**src/rtl/mem_access_ctrl_if.sv**
```systemverilog
// CPU-side request/response bus of the memory access sequencer.
// The master (CPU datapath) issues a load/store; the slave (sequencer)
// reports busy, completion, fault and the captured load data.
interface mem_access_ctrl_if;
    logic        req;
    logic        we;
    logic [31:0] addr;
    logic [31:0] wdata;
    logic        busy;
    logic        done;
    logic        err;
    logic [31:0] rdata;

    modport master (
        output req, we, addr, wdata,
        input  busy, done, err, rdata
    );

    modport slave (
        input  req, we, addr, wdata,
        output busy, done, err, rdata
    );
endinterface

```
**src/rtl/mem_access_ctrl.sv**
```systemverilog
// Initiator-side sequencer between the MAR/MDR path and a synchronous RAM.
// Accepts one load or store at a time, strobes the RAM for exactly one
// cycle, captures registered read data and flags out-of-range addresses.
// Every output comes straight from a flop.
module mem_access_ctrl #(
    parameter int ADDR_BITS = 8
) (
    input  logic                 clk,
    input  logic                 clr_n,
    mem_access_ctrl_if.slave     bus,
    output logic [ADDR_BITS-1:0] ram_address,
    output logic [31:0]          ram_data_in,
    output logic                 ram_write_enable,
    output logic                 ram_read_enable,
    input  logic [31:0]          ram_data_out
);

    typedef enum logic [2:0] {
        IDLE,
        RD_ISSUE,
        RD_WAIT,
        WR_ISSUE,
        DONE
    } state_t;

    state_t               state_q, state_d;
    logic                 busy_q, busy_d;
    logic                 done_q, done_d;
    logic                 err_q, err_d;
    logic [31:0]          rdata_q, rdata_d;
    logic [ADDR_BITS-1:0] ram_address_q, ram_address_d;
    logic [31:0]          ram_data_in_q, ram_data_in_d;
    logic                 ram_we_q, ram_we_d;
    logic                 ram_re_q, ram_re_d;
    logic                 out_of_range;

    // Any address bit above the RAM word-address width makes the request a fault.
    assign out_of_range = (bus.addr >> ADDR_BITS) != 32'd0;

    // Next-state and next-output logic; everything holds unless a state acts on it.
    always_comb begin
        state_d       = state_q;
        busy_d        = busy_q;
        done_d        = done_q;
        err_d         = err_q;
        rdata_d       = rdata_q;
        ram_address_d = ram_address_q;
        ram_data_in_d = ram_data_in_q;
        ram_we_d      = ram_we_q;
        ram_re_d      = ram_re_q;

        case (state_q)
            IDLE: begin
                if (bus.req) begin
                    ram_address_d = bus.addr[ADDR_BITS-1:0];
                    ram_data_in_d = bus.wdata;
                    busy_d        = 1'b1;
                    err_d         = 1'b0;
                    if (out_of_range) begin
                        err_d   = 1'b1;
                        done_d  = 1'b1;
                        state_d = DONE;
                    end else if (bus.we) begin
                        ram_we_d = 1'b1;
                        state_d  = WR_ISSUE;
                    end else begin
                        ram_re_d = 1'b1;
                        state_d  = RD_ISSUE;
                    end
                end
            end
            WR_ISSUE: begin
                ram_we_d = 1'b0;
                done_d   = 1'b1;
                state_d  = DONE;
            end
            RD_ISSUE: begin
                ram_re_d = 1'b0;
                state_d  = RD_WAIT;
            end
            RD_WAIT: begin
                rdata_d = ram_data_out;
                done_d  = 1'b1;
                state_d = DONE;
            end
            DONE: begin
                done_d  = 1'b0;
                busy_d  = 1'b0;
                state_d = IDLE;
            end
            default: begin
                ram_we_d = 1'b0;
                ram_re_d = 1'b0;
                done_d   = 1'b0;
                busy_d   = 1'b0;
                state_d  = IDLE;
            end
        endcase
    end

    // State and output registers; reset aborts any access and drops strobes at once.
    always_ff @(posedge clk or negedge clr_n) begin
        if (!clr_n) begin
            state_q       <= IDLE;
            busy_q        <= 1'b0;
            done_q        <= 1'b0;
            err_q         <= 1'b0;
            rdata_q       <= '0;
            ram_address_q <= '0;
            ram_data_in_q <= '0;
            ram_we_q      <= 1'b0;
            ram_re_q      <= 1'b0;
        end else begin
            state_q       <= state_d;
            busy_q        <= busy_d;
            done_q        <= done_d;
            err_q         <= err_d;
            rdata_q       <= rdata_d;
            ram_address_q <= ram_address_d;
            ram_data_in_q <= ram_data_in_d;
            ram_we_q      <= ram_we_d;
            ram_re_q      <= ram_re_d;
        end
    end

    assign bus.busy         = busy_q;
    assign bus.done         = done_q;
    assign bus.err          = err_q;
    assign bus.rdata        = rdata_q;
    assign ram_address      = ram_address_q;
    assign ram_data_in      = ram_data_in_q;
    assign ram_write_enable = ram_we_q;
    assign ram_read_enable  = ram_re_q;

endmodule

```
**src/flat_wrapper.sv**
```systemverilog
// flat-port wrapper written by rule: the top's interface ports become plain ports
module mem_access_ctrl_flat 
#(
    parameter int ADDR_BITS = 8
)
  (clk, clr_n, ram_address, ram_data_in, ram_write_enable, ram_read_enable, ram_data_out, bus_req, bus_we, bus_addr, bus_wdata, bus_busy, bus_done, bus_err, bus_rdata);
  mem_access_ctrl_if bus_i ();
  input  logic clk;
  input  logic clr_n;
  output logic [ADDR_BITS-1:0] ram_address;
  output logic [31:0] ram_data_in;
  output logic ram_write_enable;
  output logic ram_read_enable;
  input  logic [31:0] ram_data_out;
  input wire logic [$bits(bus_i.req)-1:0] bus_req;
  input wire logic [$bits(bus_i.we)-1:0] bus_we;
  input wire logic [$bits(bus_i.addr)-1:0] bus_addr;
  input wire logic [$bits(bus_i.wdata)-1:0] bus_wdata;
  output wire logic [$bits(bus_i.busy)-1:0] bus_busy;
  output wire logic [$bits(bus_i.done)-1:0] bus_done;
  output wire logic [$bits(bus_i.err)-1:0] bus_err;
  output wire logic [$bits(bus_i.rdata)-1:0] bus_rdata;
  assign bus_i.req = bus_req;
  assign bus_i.we = bus_we;
  assign bus_i.addr = bus_addr;
  assign bus_i.wdata = bus_wdata;
  assign bus_busy = bus_i.busy;
  assign bus_done = bus_i.done;
  assign bus_err = bus_i.err;
  assign bus_rdata = bus_i.rdata;
  mem_access_ctrl #(.ADDR_BITS(ADDR_BITS)) u_core (.clk(clk), .clr_n(clr_n), .bus(bus_i), .ram_address(ram_address), .ram_data_in(ram_data_in), .ram_write_enable(ram_write_enable), .ram_read_enable(ram_read_enable), .ram_data_out(ram_data_out));
endmodule
```
**config.mk**
```make
export PLATFORM = ihp-sg13g2
export DESIGN_NAME = mem_access_ctrl_flat
export DESIGN_NICKNAME = d
export VERILOG_FILES = /design/src/rtl/mem_access_ctrl_if.sv /design/src/rtl/mem_access_ctrl.sv /design/src/flat_wrapper.sv
export SDC_FILE = /design/constraint.sdc
export NUM_CORES = 1
export LEC_CHECK = 0
export ABC_AREA = 0
export ABC_CLOCK_PERIOD_IN_PS = 900
export BUFFER_PORTS_ARGS = -buffer_cell sg13g2_buf_2
export CAP_MARGIN = 5
export CELL_PAD_IN_SITES_DETAIL_PLACEMENT = 2
export CELL_PAD_IN_SITES_GLOBAL_PLACEMENT = 2
export CORE_MARGIN = 30
export CORE_UTILIZATION = 28
export CTS_CLUSTER_DIAMETER = 30
export DETAILED_ROUTE_END_ITERATION = 10
export PLACE_DENSITY = 0.87
export SETUP_SLACK_MARGIN = 0.1
export SKIP_CTS_REPAIR_TIMING = 1
export SLEW_MARGIN = 20
export SYNTH_ARGS = -nofsm -noshare
export SYNTH_HDL_FRONTEND = slang
export SYNTH_SLANG_ARGS = --single-unit
```
**constraint.sdc**
```tcl
create_clock -name clk -period 0.9 [get_ports clk]
set_input_delay 0.045 -clock clk [delete_from_list [all_inputs] [get_ports clk]]
set_output_delay 0.045 -clock clk [all_outputs]
set_load 0.05 [all_outputs]
```
**ihp-sg13g2_excerpts/config.mk**
```make
# Some lines of ihp-sg13g2/config.mk
# A value set with ?= is a default, which the design's own settings replace.
export DONT_USE_CELLS += \
sg13g2_lgcp_1 \
sg13g2_sighold \
sg13g2_slgcp_1 \
sg13g2_dfrbp_2
export IO_PLACER_V ?= Metal2
export IO_PLACER_H ?= Metal3
export CORE_MARGIN ?= 17.5
export PLACE_DENSITY ?= 0.65
export MIN_ROUTING_LAYER    ?= Metal2
export MAX_ROUTING_LAYER    ?= Metal5
```
**ihp-sg13g2_excerpts/tech.lef**
```lef
# Some lines of ihp-sg13g2/lef/sg13g2_tech.lef
LAYER Metal2
  TYPE ROUTING ;
  DIRECTION VERTICAL ;
  PITCH 0.48 ;
  WIDTH 0.20 ;
END Metal2
LAYER Metal3
  TYPE ROUTING ;
  DIRECTION HORIZONTAL ;
  PITCH 0.42 ;
  WIDTH 0.20 ;
END Metal3
LAYER Metal4
  TYPE ROUTING ;
  DIRECTION VERTICAL ;
  PITCH 0.48 ;
  WIDTH 0.20 ;
END Metal4
LAYER Metal5
  TYPE ROUTING ;
  DIRECTION HORIZONTAL ;
  PITCH 0.42 ;
  WIDTH 0.20 ;
END Metal5
# Some lines of ihp-sg13g2/lef/sg13g2_stdcell.lef
SITE CoreSite
  CLASS CORE ;
  SIZE 0.48 BY 3.78 ;
END CoreSite
```
**ihp-sg13g2_excerpts/setRC.tcl**
```tcl
# Some lines of ihp-sg13g2/setRC.tcl
# kohm/um and pF/um, for estimates until the routed wires are extracted.
set_layer_rc -layer Metal2 -resistance 2.53519E-03 -capacitance 1.69121E-04
set_layer_rc -layer Metal3 -resistance 1.54329E-03 -capacitance 1.82832E-04
set_layer_rc -layer Metal4 -resistance 6.31424E-04 -capacitance 1.66454E-04
set_layer_rc -layer Metal5 -resistance 6.84051E-04 -capacitance 8.57431E-05
set_wire_rc -signal -resistance 2.07259E-03 -capacitance 1.73072E-04
set_wire_rc -clock -resistance 2.48603E-03 -capacitance 1.44812E-04
```
**ihp-sg13g2_excerpts/cells.lib**
```liberty
/* Excerpt of the cell library that the flow read, with its values unchanged. Cells: for some kinds
   of gate, the type with the most instances after synthesis (run 1). Some cells of the worst setup
   path after layout (run 1) are included. Delay tables are given for some arcs of that path. Of an
   arc's conditions, only those that set its delay on the path are kept. Other cells, attributes and
   tables are omitted. */
/* ihp-sg13g2/lib/sg13g2_stdcell_typ_1p20V_25C.lib */
library (sg13g2_stdcell_typ_1p20V_25C) {
  delay_model : table_lookup;
  capacitive_load_unit (1,pf);
  leakage_power_unit : "1pW";
  time_unit : "1ns";
  voltage_unit : "1V";
  nom_temperature : 25;
  nom_voltage : 1.2;
  operating_conditions (sg13g2_stdcell_typ_1p20V_25C) {
    process : 1;
    temperature : 25;
    voltage : 1.2;
  }
  lu_table_template (TIMING_DELAY_7x7ds1) {
    variable_1 : input_net_transition;
    variable_2 : total_output_net_capacitance;
  }
  cell (sg13g2_a21oi_1) {
    area : 9.072;
    cell_leakage_power : 114.477;
    pin (Y) {
      direction : "output";
      function : "!((A1*A2)+B1)";
    }
    pin (A1) {
      direction : "input";
      capacitance : 0.00301392;
    }
    pin (A2) {
      direction : "input";
      capacitance : 0.00304949;
    }
    pin (B1) {
      direction : "input";
      capacitance : 0.00287829;
    }
  }
  cell (sg13g2_buf_2) {
    area : 9.072;
    pin (X) {
      direction : "output";
      function : "A";
      timing () {
        related_pin : "A";
        timing_sense : positive_unate;
        timing_type : combinational;
        cell_rise (TIMING_DELAY_7x7ds1) {
          index_1 ("0.0186, 0.0966, 0.174, 0.3294, 0.6408, 1.263, 2.5074");
          index_2 ("0.001, 0.0468, 0.078, 0.1296, 0.216, 0.36, 0.6");
          values ( \
            "0.0560683, 0.126202, 0.169967, 0.241918, 0.362315, 0.562233, 0.895548", \
            "0.0935084, 0.164723, 0.20844, 0.280341, 0.400506, 0.601202, 0.934418", \
            "0.117733, 0.190429, 0.234213, 0.306203, 0.42641, 0.626761, 0.960431", \
            "0.152792, 0.229717, 0.272788, 0.344359, 0.46425, 0.664215, 0.997503", \
            "0.200937, 0.287749, 0.330368, 0.401223, 0.520785, 0.719891, 1.05289", \
            "0.26609, 0.368462, 0.411913, 0.48229, 0.601108, 0.800279, 1.13212", \
            "0.354724, 0.48041, 0.528316, 0.600564, 0.719995, 0.917843, 1.24889" \
          );
        }
      }
    }
    pin (A) {
      direction : "input";
      capacitance : 0.00261926;
    }
  }
  cell (sg13g2_buf_8) {
    area : 23.5872;
    cell_leakage_power : 692.69;
    pin (X) {
      direction : "output";
      function : "A";
    }
    pin (A) {
      direction : "input";
      capacitance : 0.00856578;
    }
  }
  cell (sg13g2_dfrbpq_1) {
    area : 48.9888;
    cell_leakage_power : 510.516;
    pin (Q) {
      direction : "output";
      function : "IQ";
    }
    pin (CLK) {
      direction : "input";
      capacitance : 0.00276968;
    }
    pin (D) {
      direction : "input";
      capacitance : 0.00141962;
    }
    pin (RESET_B) {
      direction : "input";
      capacitance : 0.00508666;
    }
    ff (IQ,IQN) {
      clear : "RESET_B'";
      clocked_on : "CLK";
      next_state : "D";
    }
  }
  cell (sg13g2_inv_1) {
    area : 5.4432;
    cell_leakage_power : 63.0032;
    pin (Y) {
      direction : "output";
      function : "!(A)";
    }
    pin (A) {
      direction : "input";
      capacitance : 0.00286745;
    }
  }
  cell (sg13g2_mux2_1) {
    area : 18.144;
    cell_leakage_power : 246.339;
    pin (X) {
      direction : "output";
      function : "(!S*A0)+(S*A1)";
      timing () {
        related_pin : "S";
        timing_sense : negative_unate;
        timing_type : combinational;
        when : "(A0 * !A1)";
        cell_rise (TIMING_DELAY_7x7ds1) {
          index_1 ("0.0186, 0.0966, 0.174, 0.3294, 0.6408, 1.263, 2.5074");
          index_2 ("0.001, 0.0234, 0.039, 0.0648, 0.108, 0.18, 0.3");
          values ( \
            "0.115562, 0.184804, 0.228487, 0.300162, 0.420002, 0.619189, 0.950864", \
            "0.148863, 0.218209, 0.261906, 0.333675, 0.453421, 0.652689, 0.984593", \
            "0.169573, 0.238893, 0.282511, 0.354227, 0.473924, 0.673092, 1.00505", \
            "0.198968, 0.268352, 0.312032, 0.383808, 0.503451, 0.702602, 1.03451", \
            "0.239616, 0.309238, 0.352924, 0.424786, 0.544443, 0.743686, 1.07545", \
            "0.291374, 0.361519, 0.405289, 0.477068, 0.596893, 0.796155, 1.12786", \
            "0.354329, 0.426147, 0.46997, 0.541779, 0.661602, 0.861093, 1.19323" \
          );
        }
      }
    }
    pin (A0) {
      direction : "input";
      capacitance : 0.00278055;
    }
    pin (A1) {
      direction : "input";
      capacitance : 0.00288461;
    }
    pin (S) {
      direction : "input";
      capacitance : 0.00505031;
    }
  }
}
```
# Yosys cells after proc, flatten, opt, wreduce, memory -nomap -nowiden
# Cells that the tools add are included.
[classes] eq_ne=9 mux=18 bitwise_logic=4 reduce_logical=11
[op_table] cell="nonzero test 32 bit" count=1
[op_table] cell="two-way mux 1 bit" count=10
[op_table] cell="one-hot mux 3 bit (3 select lines)" count=1
[op_table] cell="OR reduction 3 bit" count=3
[op_table] cell="inequality test 2 bit, second input constant" count=4
[op_table] cell="AND reduction 4 bit" count=2
[op_table] cell="equality test 3 x 2 -> 1 bit, second input constant" count=2
[op_table] cell="two-way mux 3 bit" count=2
[op_table] cell="one-hot mux 1 bit (2 select lines)" count=3
[op_table] cell="inverter 1 bit" count=4
[op_table] cell="AND reduction 2 bit" count=2
[op_table] cell="equality test 3 x 1 -> 1 bit, second input constant" count=1
[op_table] cell="equality test 3 bit, second input constant" count=1
[op_table] cell="zero test 3 bit" count=1
[op_table] cell="one-hot mux 1 bit (3 select lines)" count=1
[op_table] cell="AND reduction 3 bit" count=1
[op_table] cell="two-way mux 2 bit" count=1
[op_table] cell="inequality test 2 x 1 -> 1 bit, second input constant" count=1
[op_table] cell="OR reduction 2 bit" count=1
[word_totals] reg_bits=80 in_bits=100 out_inout_bits=77 word_cells=51

# Logic depth before layout (Yosys ltp)
# Gate-level depths: netlist (run 1).
[logic_depth] depth_word=4 mapped_depth=5 depth_no_buf=4

# Worst setup path before layout (run 1)
# No wires, ideal clock.
[synth_timing] kind="reg2reg" startpoint="register u_core.state_q[2]" endpoint="register u_core.ram_re_q (netlist: u_core.ram_read_enable)" setup_ns=0.119 t_arrival_ns=0.760 t_required_ns=0.781 slack_ns=0.021 stages_incl_launch_ff=6 path_buffers=1 synth_period_minus_slack_ns=0.879 path_cell_list="dfrbpq_1 -> nor2_1 -> nand3_1 -> buf_4 -> nor4_1 -> nand2b_1"
[synth_via] elab_chain_cells=4 word_cells_on_any_way=11 classes_between="eq/ne: 6; mux: 1; bitwise: 1; reduce/logical: 3"
[synth_lines] item="start, declared" line="mem_access_ctrl.sv:26" rtl="state_t state_q, state_d;"
[synth_lines] item="start signal, assigned" line="mem_access_ctrl.sv:114" rtl="state_q <= state_d;"
[synth_lines] item="equality test 3 bit or equality test 3 x 2 -> 1 bit (tied branches)" line="mem_access_ctrl.sv:52" rtl="case (state_q)"
[synth_lines] item="OR reduction 3 bit (no line)"
[synth_lines] item="inverter 1 bit (no line)"
[synth_lines] item="AND reduction 4 bit (no line)"
[synth_lines] item="end signal, assigned" line="mem_access_ctrl.sv:122" rtl="ram_re_q <= ram_re_d;"
[synth_lines] item="end, declared" line="mem_access_ctrl.sv:34" rtl="logic ram_re_q, ram_re_d;"
# Several ways; a longest one is shown, not always the timed one.
# A chain may end at the register's enable or synchronous reset.

# Worst setup path in the final report (run 1)
[layout_timing] startpoint="register u_core.state_q[2]" endpoint="register u_core.rdata_q[7] (netlist: u_core.bus.rdata[7])"
[layout_via] elab_chain_cells=1
[layout_lines] item="equality test 3 x 2 -> 1 bit" line="mem_access_ctrl.sv:52"
[layout_lines] item="end signal, assigned" line="mem_access_ctrl.sv:118" rtl="rdata_q <= rdata_d;"
[layout_lines] item="end, declared" line="mem_access_ctrl.sv:30" rtl="logic [31:0] rdata_q, rdata_d;"
# Every way passes these cells.

# The excerpt's cells in the synthesized netlist (run 1)
[synth_cell_usage] cell="dfrbpq_1" count=80 area_um2=3919.1
[synth_cell_usage] cell="mux2_1" count=72 area_um2=1306.4
[synth_cell_usage] cell="a21oi_1" count=6 area_um2=54.4
[synth_cell_usage] cell="inv_1" count=5 area_um2=27.2
[synth_cell_usage] cell="buf_8" count=4 area_um2=94.3
[synth_cell_usage] cell="buf_2" count=3 area_um2=27.2
[synth_cell_usage] cell="other types (14)" count=28 area_um2=310.3
[synth_cell_usage] cell="total" count=198 area_um2=5738.9

# Slew, load and delay along the final worst setup path (run 1)
# Loads are pin plus wire capacitance. Wire resistance can move a delay away from a plain table lookup.
[layout_path_start] kind="reg2reg" launch_clk_at_ns=0.2889
[layout_arcs] cell="dfrbpq_1" pins="CLK->Q" edges="rise->fall" wire_delay_in_ns=0.0000 in_slew_ns=0.0274 fanout=2 output_load_pF=0.0097 cell_delay_ns=0.1799
[layout_arcs] cell="nor2_2" pins="A->Y" edges="fall->rise" wire_delay_in_ns=0.0000 in_slew_ns=0.0385 fanout=2 output_load_pF=0.0073 cell_delay_ns=0.0648
[layout_arcs] cell="buf_2" pins="A->X" edges="rise->rise" wire_delay_in_ns=0.0001 in_slew_ns=0.0492 fanout=2 output_load_pF=0.0117 cell_delay_ns=0.0872
[layout_arcs] cell="nand2_2" pins="A->Y" edges="rise->fall" wire_delay_in_ns=0.0001 in_slew_ns=0.0356 fanout=3 output_load_pF=0.0266 cell_delay_ns=0.0907
[layout_arcs] cell="buf_8" pins="A->X" edges="fall->fall" wire_delay_in_ns=0.0008 in_slew_ns=0.0901 fanout=5 output_load_pF=0.0653 cell_delay_ns=0.1195
[layout_arcs] cell="buf_8" pins="A->X" edges="fall->fall" wire_delay_in_ns=0.0006 in_slew_ns=0.0404 fanout=4 output_load_pF=0.0280 cell_delay_ns=0.0829
[layout_arcs] cell="mux2_1" pins="S->X" edges="fall->rise" wire_delay_in_ns=0.0003 in_slew_ns=0.0261 fanout=1 output_load_pF=0.0119 cell_delay_ns=0.1524
[layout_path_end] t_arrival_ns=1.0683 t_required_ns=1.0663 slack_ns=-0.0021

==> flow_summary.toml, run 1 <==
[sta]
final_max_tran_viols = 0
worst_slew_margin_rel = 0.900
final_min_period_over_clock_period = 1.00
rsz0062_at_grt = "yes"
tightest_slew_ns = 0.251
min_period_ns = 0.902
final_worst_setup_slack_ns = -0.00206
fmax_mhz = 1110
timing_hold_violations_final = 0
final.setup_skew_ns = 0.00458
fanout_violations = 1
setup-violations-final = 1

[die]
initial_core_util = 0.288
design.die.area_sq_um = 41300
placeableCoreArea_sq_um = 19900
top_level_ports = 177
fp.dieH_um = 203
dieWidth_um = 203
tapCellCount = 0
floorplan.rows = 37

[power_and_ir_drop]
power_density_nw_per_um2 = 1090
power_report.internal_total_mw = 8.50
leakage_nw = 724
swShare = 0.208
power.combinational.fraction = 0.157
power_switching_mw = 2.23
seq_power_share = 0.489
power_mw = 10.7
pwr-share-clk = 0.354
ir_drop_mv = 11.7

[finish]
regArea_sq_um = 3920
stdcell_area_sq_um = 9880
area_taken_by_multi_input_logic_gates_sq_um = 1670
fin_util = 0.496
post_route_cells_drive_above_1_share = 0.459
num_antenna_cells = 0
layout-area-overhead-vs-synth_pct = 72.2
nFillCells = 1159
num-nets-final = 607

[status]
violated_checks = "fanout limit, setup timing"
status = "complete, but fails checks"

[routing]
detail_route.iter0.violations = 163
drt-pass1-iter-count = 4
via_per_inst = 5.33
drc_errors = 0
detail_route.wl_per_cell_um = 41.0
detail-route-antenna-nets = 0
routed_wirelength_mm = 20.7
vias = 2694

[yosys]
synth_area_sq_um = 5740
synth-seq-area-share = 0.683
yosys.cell_types.count = 20
syn-num-nets = 298
syn_area_per_cell_sq_um = 29.0
synthesis.instances = 198
synth.area.top_cells = "dfrbpq_1 (68%), mux2_1 (23%), buf_8 (1.6%), nor4_2 (1.5%), a21oi_1 (0.95%)"
yosysTopAreaCellShare = 0.683
ys_warn_count = 1
yosys_register_bits = 80
yosys.area.top_type = "dfrbpq_1"

[setup_path]
cp_data_arrival_time_ns = 1.07
timing.critical_path.from_type = "flip-flop"
cp_num_buf_inv = 3
critical-path-top-cell-by-count = "buf_8"
crit_fanout = 5
worst_path_dominant_cell_family = "buffers and inverters"
cpPeakStageDelay_ns = 0.18
timing.critical_path.to_type = "flip-flop"
crit_path_top_delay_cell = "dfrbpq_1"
reg2reg_setup_slack_ns = -0.002
worst-endpoint-required_ns = 1.07
ordered_cell_list_for_the_critical_path = "nor2_2, buf_2, nand2_2, buf_8, buf_8, mux2_1"
setup.worst_path.class = "reg2reg"

[grt]
grt_first_pass_wirelength_mm = 23.9
number_of_global_route_vias_before_repair = 2739
antenna_found_initial = 0
grt_start_max_net_pins = 17
globalRouteOverflowTotal = 0
grtUsageTotal = 0.0555

[place]
numPortBuffers = 176
last_weighted_congestion_value_of_the_routability_driven_placer = 0.610
placement.cell_area_sq_um = 7700
detailed_placement_hpwl_mm = 15.1
dp_slack_ns = -0.0534

[flow_run]
max_cap_viol_count = 0

[worst_hold_path]
min_path_type = "in2reg"

[clock_network]
ctsLongestPathBuffers = 2
cts_sinks = 80
worstSkewPairLatency_ns = 0.29
clk_transition_reported_paths_ns = 0.03
ctsRootBufferMaster = "buf_8"
cts_made_buffers = 17
cts_htree_levels = 4
cts_tree = "built"
-- stage by stage --
step | cells | TNS, ns | hold slack, ns
detailed placement | 405 | -0.251 | 0.240
global placement | 404 | 0 | 0.238
global route | 505 | -0.425 | 0.0394
floorplan | 198 | 0 | 0.142
CTS | 422 | -0.512 | -0.0767
finish | 505 | -0.00206 | 0.0254
-- worst min-delay path, cell delays in order --
cell and delay (ns):
buf_2 0.05, nor4_1 0.03, nand2_1 0.08, nor3_1 0.06
-- synth_stat cells --
library cell and count:
buf_2 3, inv_1 5, nand2_2 1, nand4_1 1, nor2b_1 1, buf_4 1, or3_1 1, buf_8 4
o21ai_1 4, mux2_1 72, nand3_1 1, nor3_1 1, or2_1 2, a21oi_1 6, nand2_1 3, nand2b_1 1
nor4_2 4, dfrbpq_1 80, nor2_1 4, nor4_1 3
-- power by group through the flow --
| stage | clock [mW] | combinational [mW] | sequential (mW) |
|---|---|---|---|
| floorplan | 0 | 0.267 | 5.81 |
| global placement | 0 | 1.41 | 5.27 |
| detailed placement | 0 | 1.44 | 5.28 |
| CTS | 3.86 | 1.44 | 5.25 |
| global route | 3.99 | 1.77 | 5.28 |
| finish | 3.80 | 1.69 | 5.25 |
-- state kept, by name, summed over array words and instances (netlist names) --
name and flops:
u_core.bus.rdata 32, u_core.ram_data_in 32, u_core.ram_address 8, u_core.state_q 3, u_core.bus.busy 1, u_core.bus.done 1
u_core.bus.err 1, u_core.ram_read_enable 1, u_core.ram_write_enable 1
-- cell usage in the layout, fill, tap and decap left out, drive strengths merged, types with 2 or more instances in the layout --
master	n
inv	5
dfrbpq	80
buf	240
dlygate4sd3	75
mux2	72
a21oi	6
o21ai	4
nor4	7
or2	2
nand2	4
nor2	4
-- routing by layer --
metal | wire length [um] | GRT usage
Metal4 | 65 | 0
Metal5 | 0 | 0
Metal2 | 11800 | 0.125
Metal3 | 8870 | 0.0990
-- area by class of cell --
cell class	instances	share of cell area
Clock buffer	17	0.0758
Timing Repair Buffer	298	0.355
Sequential cell	80	0.397
Inverter	5	0.00275
Multi-Input combinational cell	105	0.169
-- path summary, 6_finish.rpt --
check	startpoint	end	cells past startpoint
min reg2reg	u_core.bus.busy	u_core.bus.busy	2
min in group asynchronous	clr_n	u_core.bus.rdata[26]	2
max in group asynchronous	clr_n	u_core.ram_data_in[3]	5
max reg2reg	u_core.state_q[2]	u_core.bus.rdata[7]	6
min	bus_addr[26]	u_core.state_q[0]	4
max	u_core.state_q[2]	u_core.bus.rdata[7]	6
-- kinds of logic (layout without fill, tap and decap cells) --
logic type             after synthesis  after routing  share of synthesized area
AOI/OAI and AO/OA                   10             10                     0.0158
buffers and inverters               13            320                     0.0285
DFF                                 80             80                      0.683
muxes                               72             72                      0.228
and+or+nand+nor                     23             23                     0.0452
Note: power is estimated with default switching activity, not from simulation.
==> run 2: changes to the inputs <==
--- a/config.mk
+++ b/config.mk
@@ -9,13 +9,13 @@
 export ABC_CLOCK_PERIOD_IN_PS = 900
 export BUFFER_PORTS_ARGS = -buffer_cell sg13g2_buf_2
 export CAP_MARGIN = 5
-export CELL_PAD_IN_SITES_DETAIL_PLACEMENT = 2
-export CELL_PAD_IN_SITES_GLOBAL_PLACEMENT = 2
+export CELL_PAD_IN_SITES_DETAIL_PLACEMENT = 0
+export CELL_PAD_IN_SITES_GLOBAL_PLACEMENT = 1
 export CORE_MARGIN = 30
-export CORE_UTILIZATION = 28
+export CORE_UTILIZATION = 34
 export CTS_CLUSTER_DIAMETER = 30
 export DETAILED_ROUTE_END_ITERATION = 10
-export PLACE_DENSITY = 0.87
+export PLACE_DENSITY = 0.89
 export SETUP_SLACK_MARGIN = 0.1
 export SKIP_CTS_REPAIR_TIMING = 1
 export SLEW_MARGIN = 20
==> flow_summary.toml, run 2 (synthesis gave the netlist of run 1 again) <==
[status]
status = "complete, but fails checks"
violated_checks = "hold timing, fanout limit, setup timing"

[place]
detailed_placement_hpwl_mm = 13.3
numPortBuffers = 176
dp_slack_ns = -0.161
last_weighted_congestion_value_of_the_routability_driven_placer = 0.614
placement.cell_area_sq_um = 7590

[sta]
min_period_ns = 0.916
final_min_period_over_clock_period = 1.02
setup-violations-final = 8
hold_ws_ns = -0.0102
fmax_mhz = 1090
final.setup_skew_ns = 0.00692
final_worst_setup_slack_ns = -0.0164
fanout_violations = 1
rsz0062_at_grt = "yes"
worst_slew_margin_rel = 0.918
final_max_tran_viols = 0
timing_hold_violations_final = 1
tightest_slew_ns = 0.205

[routing]
drc_errors = 0
wl_metal3_mm = 7.39
detail_route.iter0.violations = 97
metal2Wirelength_mm = 10.2
via_per_inst = 5.32
detail_route.wl_per_cell_um = 35.2
drt-pass1-iter-count = 4
detail-route-antenna-nets = 0
topRoutingLayerUsed = "Metal4"
vias = 2685
routed_wirelength_mm = 17.8
metal4_length_um = 181

[setup_path]
worst_path_dominant_cell_family = "buffers and inverters"
ordered_cell_list_for_the_critical_path = "nor2_2, buf_2, nand2_2, buf_2, buf_8, mux2_1"
timing.critical_path.from_type = "flip-flop"
cp_num_buf_inv = 3
critical-path-top-cell-by-count = "buf_2"
crit_fanout = 8
cp_data_arrival_time_ns = 1.12
setup.worst_path.class = "reg2reg"
cpPeakStageDelay_ns = 0.19
crit_path_top_delay_cell = "dfrbpq_2"
worst-endpoint-required_ns = 1.11
timing.critical_path.to_type = "flip-flop"

[die]
floorplan.rows = 34
tapCellCount = 0
initial_core_util = 0.345
design.die.area_sq_um = 36100
dieWidth_um = 190
placeableCoreArea_sq_um = 16700
top_level_ports = 177
fp.dieH_um = 190

[power_and_ir_drop]
power_density_nw_per_um2 = 950
seq_power_share = 0.570
leakage_nw = 546
power.combinational.fraction = 0.185
ir_drop_mv = 7.68
pwr-share-clk = 0.245
power_switching_mw = 1.96
swShare = 0.213
power_report.internal_total_mw = 7.22

[grt]
globalRouteOverflowTotal = 0
grt_first_pass_wirelength_mm = 22.0
antenna_found_initial = 0
grt_start_max_net_pins = 17
number_of_global_route_vias_before_repair = 2614
grtUsageTotal = 0.0581

[finish]
nFillCells = 791
stdcell_area_sq_um = 9670
regArea_sq_um = 3920
num_antenna_cells = 0
layout.cells.most_common_list = "buf_2 (180), dfrbpq_1 (78), dlygate4sd3_1 (75), mux2_1 (72), buf_8 (28)"
area_taken_by_multi_input_logic_gates_sq_um = 1680
num-nets-final = 607
layout-area-overhead-vs-synth_pct = 68.5
post_route_cells_drive_above_1_share = 0.461
layout_commonest_cell = "buf_2"
fin_util = 0.581

[clock_network]
clk_transition_reported_paths_ns = 0.03
cts_htree_levels = 4
cts_sinks = 80
worstSkewPairLatency_ns = 0.33
cts_tree = "built"
ctsLongestPathBuffers = 2
ctsRootBufferMaster = "buf_4"
cts_made_buffers = 17

[worst_hold_path]
min_path_type = "in2reg"

[flow_run]
max_cap_viol_count = 0
==> run 2: final timing paths <==
| path | cells after the start | from | slack [ns] | end |
|---|---|---|---|---|
| worst max-delay path | 6 | u_core.state_q[2] | -0.02 | u_core.bus.rdata[11] |
| worst min-delay path | 4 | bus_addr[26] | -0.01 | u_core.state_q[0] |
| worst max register to register | 6 | u_core.state_q[2] | -0.02 | u_core.bus.rdata[11] |
| worst min register to register | 2 | u_core.bus.err | 0.29 | u_core.bus.err |
| max in group asynchronous | 4 | clr_n | 0.25 | u_core.bus.rdata[5] |
| min in group asynchronous | 2 | clr_n | 0.37 | u_core.ram_read_enable |
==> run 2: final cells by class <==
type	count	area share
sequential	80	0.406
timing repair buffer	298	0.378
multi-input combinational	105	0.174
clock buffer	17	0.0405
inverter	5	0.00281
==> run 2: metrics by stage <==
step | hold WS, ns | total power [mW] | TNS [ns] | cells
2_1_floorplan | 0.142 | 6.08 | 0 | 198
3_3_place_gp | 0.238 | 6.65 | 0 | 403
3_5_place_dp | 0.239 | 6.68 | -1.42 | 404
4_1_cts | -0.120 | 8.97 | -1.96 | 421
5_1_grt | -0.0306 | 9.50 | -2.56 | 505
6_report | -0.0102 | 9.19 | -0.0606 | 505
==> run 2: routing by layer <==
metal / vias up / global-route usage
Metal1: 1388 / -
Metal2: 1277 / 0.142
Metal4: 0 / 0
Metal5: - / 0
Metal3: 20 / 0.0957
==> run 2: power groups by stage <==
| stage | Clock, mW | Sequential (mW) | Combinational, mW |
|---|---|---|---|
| finish | 2.25 | 5.23 | 1.70 |
| global route | 2.46 | 5.26 | 1.78 |
| CTS | 2.32 | 5.23 | 1.41 |
| detailed placement | 0 | 5.27 | 1.41 |
| global placement | 0 | 5.26 | 1.39 |
| floorplan | 0 | 5.81 | 0.267 |
==> run 2: worst reg2reg max path: stages, from the launching register on <==
cell,delay [ns]
dfrbpq_2,0.19
nor2_2,0.07
buf_2,0.09
nand2_2,0.10
buf_2,0.12
buf_8,0.09
mux2_1,0.14
